`src/rtl/addsub_pkg.sv`:
```
// Shared constants for the bit-serial add/subtract sequencer: operation codes
// and FSM state encodings.
package addsub_pkg;

    localparam logic OP_ADD = 1'b0;
    localparam logic OP_SUB = 1'b1;

    typedef logic [1:0] state_t;

    localparam state_t ST_IDLE = 2'd0;
    localparam state_t ST_RUN  = 2'd1;
    localparam state_t ST_DONE = 2'd2;

endpackage

```
`src/rtl/fa_cell.sv`:
```
// Full adder built from two half adders, with an OR merging their carries.
module fa_cell (
    input  logic i_a,
    input  logic i_b,
    input  logic i_cin,
    output logic o_sum,
    output logic o_cout
);

    logic w_s0;
    logic w_c0;
    logic w_c1;

    half_adder u_ha0 (
        .i_a     (i_a),
        .i_b     (i_b),
        .o_sum   (w_s0),
        .o_carry (w_c0)
    );

    half_adder u_ha1 (
        .i_a     (w_s0),
        .i_b     (i_cin),
        .o_sum   (o_sum),
        .o_carry (w_c1)
    );

    // The two half-adder carries can never both be 1, so OR suffices.
    assign o_cout = w_c0 | w_c1;

endmodule

```
`src/rtl/half_adder.sv`:
```
// Single-bit half adder, the base datapath cell.
module half_adder (
    input  logic i_a,
    input  logic i_b,
    output logic o_sum,
    output logic o_carry
);

    assign o_sum   = i_a ^ i_b;
    assign o_carry = i_a & i_b;

endmodule

```
`src/rtl/serial_addsub_seq.sv`:
```
// Bit-serial add/subtract: one full-adder cell walks WIDTH-bit operands LSB
// first, one bit per clock, behind a start/busy/done handshake.
module serial_addsub_seq
    import addsub_pkg::*;
#(
    parameter int WIDTH = 8
) (
    input  logic             i_clk,
    input  logic             i_rst,
    input  logic             i_start,
    input  logic             i_op,
    input  logic [WIDTH-1:0] i_a,
    input  logic [WIDTH-1:0] i_b,
    output logic             o_busy,
    output logic             o_done,
    output logic [WIDTH-1:0] o_result,
    output logic             o_carry_out,
    output logic             o_overflow
);

    localparam int CW = (WIDTH > 1) ? $clog2(WIDTH) : 1;
    localparam logic [CW-1:0] CNT_LAST = CW'(WIDTH - 1);
    localparam logic [CW-1:0] CNT_PRE  = CW'(WIDTH - 2);

    state_t           r_state;
    logic [WIDTH-1:0] r_sh_a;
    logic [WIDTH-1:0] r_sh_b;
    logic [WIDTH-1:0] r_res;
    logic [CW-1:0]    r_cnt;
    logic             r_carry;
    logic             r_op;
    logic             r_c_msb_in;
    logic [WIDTH-1:0] r_result;
    logic             r_carry_out;
    logic             r_overflow;

    logic w_sum;
    logic w_cout;

    fa_cell u_fa (
        .i_a    (r_sh_a[0]),
        .i_b    (r_sh_b[0]),
        .i_cin  (r_carry),
        .o_sum  (w_sum),
        .o_cout (w_cout)
    );

    always_ff @(posedge i_clk) begin
        if (i_rst) begin
            r_state     <= ST_IDLE;
            r_sh_a      <= '0;
            r_sh_b      <= '0;
            r_res       <= '0;
            r_cnt       <= '0;
            r_carry     <= 1'b0;
            r_op        <= OP_ADD;
            r_c_msb_in  <= 1'b0;
            r_result    <= '0;
            r_carry_out <= 1'b0;
            r_overflow  <= 1'b0;
        end else begin
            case (r_state)
                ST_IDLE: begin
                    if (i_start) begin
                        // Subtract as a + ~b + 1: the +1 rides in on the initial carry.
                        r_sh_a  <= i_a;
                        r_sh_b  <= (i_op == OP_SUB) ? ~i_b : i_b;
                        r_carry <= i_op;
                        r_cnt   <= '0;
                        r_op    <= i_op;
                        r_state <= ST_RUN;
                    end
                end
                ST_RUN: begin
                    r_res   <= {w_sum, r_res[WIDTH-1:1]};
                    r_sh_a  <= r_sh_a >> 1;
                    r_sh_b  <= r_sh_b >> 1;
                    r_carry <= w_cout;
                    r_cnt   <= r_cnt + 1'b1;
                    if (r_cnt == CNT_PRE)
                        r_c_msb_in <= w_cout;
                    if (r_cnt == CNT_LAST) begin
                        r_state     <= ST_DONE;
                        r_result    <= {w_sum, r_res[WIDTH-1:1]};
                        // Raw carry of a + ~b + 1 is the inverse of the borrow.
                        r_carry_out <= (r_op == OP_SUB) ? ~w_cout : w_cout;
                        r_overflow  <= r_c_msb_in ^ w_cout;
                    end
                end
                ST_DONE: r_state <= ST_IDLE;
                default: r_state <= ST_IDLE;
            endcase
        end
    end

    assign o_busy      = (r_state == ST_RUN);
    assign o_done      = (r_state == ST_DONE);
    assign o_result    = r_result;
    assign o_carry_out = r_carry_out;
    assign o_overflow  = r_overflow;

endmodule

```
`config.mk`:
```
export PLATFORM = ihp-sg13g2
export DESIGN_NAME = serial_addsub_seq
export DESIGN_NICKNAME = d
export VERILOG_FILES = /design/src/rtl/addsub_pkg.sv /design/src/rtl/fa_cell.sv /design/src/rtl/half_adder.sv /design/src/rtl/serial_addsub_seq.sv
export SDC_FILE = /design/constraint.sdc
export NUM_CORES = 1
export LEC_CHECK = 0
export CORE_ASPECT_RATIO = 0.7
export CORE_MARGIN = 22
export CORE_UTILIZATION = 55
export CTS_BUF_LIST = sg13g2_buf_4 sg13g2_buf_8
export DETAILED_ROUTE_END_ITERATION = 8
export DONT_BUFFER_PORTS = 1
export PLACE_DENSITY = 0.75
export SLEW_MARGIN = 30
export SYNTH_ARGS = -nofsm -noshare
export SYNTH_HDL_FRONTEND = slang
export SYNTH_HIERARCHICAL = 1
export SYNTH_SLANG_ARGS = --single-unit
```
`constraint.sdc`:
```
create_clock -name i_clk -period 2.15 [get_ports i_clk]
set_input_delay 0.215 -clock i_clk [delete_from_list [all_inputs] [get_ports i_clk]]
set_output_delay 0.215 -clock i_clk [all_outputs]
set_load 0.02 [all_outputs]
```
==> impl_metrics.tcl, run 1 <==
set metrics [dict create \
    tap_cells 0 \
    hold_viol_final 0 \
    r2r_slack_ns 1.01 \
    start_util 0.567 \
    via_per_inst 5.58 \
    ys_seq_area_frac 0.524 \
    required_ns 1.93 \
    holdCritStartpoint "i_rst" \
    wl_per_cell_um 22.4 \
    path_clk_slew_ns 0.05 \
    setup_viol 0 \
    clkSinkCount 41 \
    worstPathArrival_ns 0.99 \
    drtIter0Drc 85 \
    cts_tree "built" \
    grt_max_degree 27 \
    p_per_area_nw_per_um2 369 \
    synth_most_common_cell "dfrbpq_1" \
    ctsHtreeMaxLevel 3 \
    die_w_um 144 \
    dieArea_sq_um 16400 \
    ys_dominant_reg_cell "dfrbpq_1" \
    path_max_fanout 8 \
    yosys.area.top_type "dfrbpq_1" \
    ios 32 \
    fin_worst_skew_ns 0.00563 \
    drv_slew 0 \
    netlist_area_sq_um 3830 \
    synth_warnings 6 \
    ctsHoldBuffers 0 \
    final_area_sq_um 4160 \
    place_area_sq_um 3990 \
    postCtsSetupBuffers 0 \
    wl_mm 5.85 \
    drc 0 \
    max-slew-margin-rel 0.890 \
    synthCells 209 \
    via_count 1457 \
    grt_overflow 0 \
    worst_slew_pin_slew_ns 0.277 \
    hp-class "input pin to flop" \
    critPathKind "flop to primary output" \
    clock.fmax_ghz 0.832 \
    holdPathEnd "r_op" \
    metal2_usage 0.139 \
    cts_max_path_buffers 2 \
    grt_busiest_layer "Metal2" \
    grt_pass1_vias 1543 \
    fp-row-count 18 \
    core_sq_um 6760 \
    syn_to_final_growth_pct 8.62 \
    grt_use_total 0.0539 \
    leakagePower_uw 0.175 \
    r2r-start "r_state[1]" \
    syn_area_per_cell_sq_um 18.3 \
    grt_pass1_wl_mm 9.53 \
    status "finished, final reports clean" \
    synth_cell_types 32 \
    clock_latency_ns 0.23 \
    grt_util_metal4 0 \
    final_util 0.616 \
    drive_gt1_frac 0.0536 \
    r2r-end "o_result[2]" \
    gp_congestion 0.480 \
    min_path_cells 1 \
    diodes 0 \
    postRouteAntennaNets 0 \
    synth_seq_cells 41 \
    synthTopCellsByArea "dfrbpq_1 (52%), a221oi_1 (6.1%), a21o_1 (4.0%)" \
    numCtsBuffers 9 \
    ir_drop_v 0.00292 \
    critPathLaunchType "flop" \
    grt_use_metal3 0.0837 \
    root_buffer "buf_4" \
    io_buffers 0 \
    cts_resized 0 \
    yosysTopAreaCellShare 0.524 \
    synth_common_cells "dfrbpq_1 (41), inv_1 (20), a221oi_1 (16)" \
    grt_antenna_before_repair 0 \
    min_period_ns 1.20 \
    dp_hpwl_mm 4.37 \
    nets 276 \
    fin_crit_sh 0.559 \
    die_h_um 114 \
    maxCapViolations 0 \
    worstRegToRegCells 5 \
    fanout_violations 0 \
    rsz0062_at_grt "false" \
    fin_setup_tns_ns 0 \
    drt_pass1_iterations 4 \
    cp-end-kind "primary output" \
]
## critical path, stage by stage (launching register included)
cell and delay (ns):
dfrbpq_1 0.24, nand2b_2 0.19, inv_2 0.10, buf_1 0.22
## layer usage
| layer | vias up | part of all wire | wire length (um) |
|---|---|---|---|
| Metal4 | 2 | 0.0048 | 28 |
| Metal5 | - | 0.0010 | 6 |
| Metal1 | 819 | - | - |
| Metal2 | 631 | 0.56 | 3250 |
| Metal3 | 5 | 0.44 | 2560 |
## cell families after synthesis
| logic type | synth area share |
|---|---|
| simple gates | 0.144 |
| mux | 0.0331 |
| xor+xnor | 0.0455 |
| flops | 0.524 |
| compound gates | 0.166 |
| buf+inv | 0.0848 |
| other cells | 0.00189 |
## how the worst max path moves through the flow
stage	startpoint	endpoint	slack (ns)
2_1_floorplan	r_sh_a[0]	r_carry	1.25
3_3_place_gp	r_cnt[0]	o_result[2]	1.07
3_5_place_dp	r_state[1]	o_result[6]	1.03
4_1_cts	r_state[1]	o_busy	0.94
5_1_grt	r_state[1]	o_busy	0.87
6_report	r_state[1]	o_busy	0.95
## flip-flops by register name (all words and copies together), names as in the netlist
signal / flops
r_c_msb_in: 1
r_sh_b: 8
r_res: 7
o_result: 8
r_state: 2
r_carry: 1
r_op: 1
r_sh_a: 8
r_cnt: 3
o_carry_out: 1
o_overflow: 1
## cell usage in the layout (no fill, tap or decap)
cell       n
a21oi_2    1
xnor2_1    9
a21oi_1   12
nand2b_1   3
nand3_1    4
inv_1     27
mux2_1     7
dfrbpq_1  41
nor2_1     5
a221oi_1  16
buf_4      9
nand2b_2   1
or3_1      3
a21o_1    12
nor2b_1    7
or2_1      2
and2_1     3
nor4_1     2
a22oi_1    1
nand2_1   15
buf_1     10
xor2_1     3
and4_1     8
nand3b_1   1
o21ai_1   13
inv_2      2
tiehi     41
nor2_2     1
and3_1     1
nor3_1     1
## metrics by stage
step	setup WS, ns	instances	hold slack (ns)	total power [uW]
floorplan	1.25	249	0.276	1210
global placement	1.07	245	0.282	1200
CTS	0.942	261	0.0423	1540
detailed placement	1.03	245	0.285	1210
finish	0.948	261	0.0346	1530
global route	0.866	261	0.0231	1590
## layout make-up
class,count,area (sq um)
Clock buffer,9,131
Clock inverter,7,38.1
Multi-Input combinational cell,131,1490
Inverter,22,123
Fill cell,364,2600
Sequential cell,41,2010
Tie cell,41,298
Timing Repair Buffer,10,72.6
## where the power goes
group          total, uW  internal, uW  switching, uW
logic                108          44.8           62.7
registers           1090          1070           14.1
clock network        340           163            176
total               1530          1280            253
No activity file was read; power rests on OpenSTA's default activity.
==> inputs of run 2 (changes only) <==
--- a/config.mk
+++ b/config.mk
@@ -11,7 +11,7 @@
 export CTS_BUF_LIST = sg13g2_buf_4 sg13g2_buf_8
 export DETAILED_ROUTE_END_ITERATION = 8
 export DONT_BUFFER_PORTS = 1
-export PLACE_DENSITY = 0.75
+export PLACE_DENSITY = 0.78
 export SLEW_MARGIN = 30
 export SYNTH_ARGS = -nofsm -noshare
 export SYNTH_HDL_FRONTEND = slang
==> constraint.sdc (replaced) <==
create_clock -name i_clk -period 0.95 [get_ports i_clk]
set_input_delay 0.095 -clock i_clk [delete_from_list [all_inputs] [get_ports i_clk]]
set_output_delay 0.095 -clock i_clk [all_outputs]
set_load 0.02 [all_outputs]
==> run 2 against run 1 <==
Net effect:
- via count increased by 16%
- design area is 9.7% higher
- clock power increased by 130%
- worst setup slack worse by 0.94 ns
- die area did not move
- flip-flop and latch count did not move
- routed wire length grew 19%
- total power rose by 130%
- combinational power grew to 3.2 times the previous value
- count of clock-buffer cells in the layout is the same
- register-to-register slack got worse by 1.0 ns
- non-clock buffer count increased by 33
==> impl_metrics.tcl, run 2 (synthesized netlist as in run 1, its figures left out) <==
set metrics [dict create \
    min_period_ns 0.944 \
    holdPathEnd "r_sh_b[4]" \
    wl_per_cell_um 23.7 \
    critPathKind "flop to flop" \
    fin_worst_skew_ns 0.00544 \
    required_ns 1.06 \
    grt_antenna_before_repair 0 \
    start_util 0.567 \
    root_buffer "buf_4" \
    die_w_um 144 \
    via_count 1684 \
    grt_use_total 0.0612 \
    hp-class "input pin to flop" \
    clock_latency_ns 0.23 \
    path_clk_slew_ns 0.05 \
    status "finished, final reports clean" \
    ctsHtreeMaxLevel 3 \
    r2r-end "o_carry_out" \
    leakagePower_uw 0.161 \
    min_path_cells 2 \
    critPathLaunchType "flop" \
    final_area_sq_um 4570 \
    final_common_cell "tiehi" \
    postRouteAntennaNets 0 \
    core_sq_um 6760 \
    drc 0 \
    nets 309 \
    r2r-start "r_sh_a[0]" \
    wl_mm 6.96 \
    via_per_inst 5.73 \
    fillCellCount 327 \
    max-slew-margin-rel 0.913 \
    cp_slowest_cell "dfrbpq_2" \
    syn_to_final_growth_pct 19.2 \
    gp_congestion 0.482 \
    grt_max_degree 22 \
    place_area_sq_um 4160 \
    die_h_um 114 \
    io_buffers 0 \
    p_per_area_nw_per_um2 785 \
    r2r_slack_ns 0.006 \
    holdCritStartpoint "i_b[4]" \
    tap_cells 0 \
    rsz0062_at_grt "true" \
    worstPathArrival_ns 1.06 \
    final_util 0.676 \
    drt_pass1_iterations 4 \
    grt_pass1_wl_mm 10.8 \
    grt_pass1_vias 1728 \
    fp-row-count 18 \
    path_max_fanout 3 \
    grt_overflow 0 \
    cp-end-kind "flop" \
    dieArea_sq_um 16400 \
    final_cell_mix "tiehi (41), dfrbpq_1 (37), inv_1 (26), buf_1 (25), a221oi_1 (16)" \
    cts_tree "built" \
    hold_viol_final 0 \
    clkSinkCount 41 \
    ios 32 \
    cts_max_path_buffers 2 \
    numCtsBuffers 9 \
    setup_viol 0 \
    crit_path_cell_trace "xor2_1 -> and2_1 -> or2_1 -> xnor2_1 -> nor4_2 -> a21o_1" \
    drtIter0Drc 100 \
    dp_hpwl_mm 4.71 \
    worstRegToRegCells 6 \
    fanout_violations 0 \
    fin_crit_sh 0.993 \
    drv_slew 0 \
    diodes 0 \
    clock.fmax_ghz 1.06 \
    drive_gt1_frac 0.116 \
    slowest_delay_ns 0.19 \
    worst_slew_pin_slew_ns 0.219 \
    maxCapViolations 0 \
    ir_drop_v 0.00584 \
]
[run 2: changes by cell type in the layout (fill, tap and decap cells not counted), moves of 2 or more]
cell	delta
buf_1	+15
buf_2	+5
buf_4	+4
dfrbpq_1	-4
dfrbpq_2	+4
dlygate4sd3_1	+8
nor4_1	-2
nor4_2	+2
[run 2: worst max-delay path by stage]
stage               from           to  cells after the start
4_1_cts        r_sh_a[0]  o_carry_out                      6
3_5_place_dp   r_sh_b[0]      r_carry                      6
2_1_floorplan  r_sh_a[0]      r_carry                      6
5_1_grt        r_sh_b[0]      r_carry                      6
3_3_place_gp   r_sh_a[0]   o_overflow                      6
6_report       r_sh_a[0]  o_carry_out                      6
[run 2: area by class of cell]
type	count	area (sq um)	area share
Clock inverter	7	38.1	0.00834
Sequential cell	41	2020	0.441
Timing Repair Buffer	43	439	0.0961
Tie cell	41	298	0.0652
Multi-Input combinational cell	131	1520	0.333
Inverter	22	125	0.0274
Clock buffer	9	131	0.0286
[run 2: where the power goes]
part	switching, uW	internal [uW]
Sequential	28.3	2430
Combinational	186	157
Clock	412	370
[run 2: metal layers]
layer / GRT usage / wire length [um] / vias up
Metal1: - / - / 884
Metal2: 0.160 / 3790 / 757
Metal3: 0.0933 / 2990 / 43
Metal5: 0 / 0 / -
Metal4: 0 / 177 / 0
[run 2: per-stage QoR]
stage | setup TNS, ns | worst slack, ns | total power (uW) | hold WS (ns) | instances
detailed placement | -0.00556 | -0.00556 | 2770 | 0.166 | 263
global placement | 0 | 0.0377 | 2760 | 0.166 | 263
CTS | -0.00492 | -0.00482 | 3560 | 0.00268 | 287
global route | -0.187 | -0.0723 | 3700 | 0.00478 | 294
finish | 0 | 0.00642 | 3590 | 0.0106 | 294
floorplan | 0 | 0.0454 | 2730 | 0.213 | 249
[run 2: critical path, delay by kind of cell (launching register included)]
kind / cells / cell delay, ns
AO/OA/AOI/OAI: 1 / 0.09
flip-flops: 1 / 0.19
AND/OR/NAND/NOR: 3 / 0.31
XOR/XNOR: 2 / 0.23
[run 2: what timing repair did]
item,CTS,global route
hold buffers,6,2
pin swaps,0,3
setup buffers,2,2
setup endpoints to repair,4,17
resized for setup,2,11
hold endpoints to repair,22,2
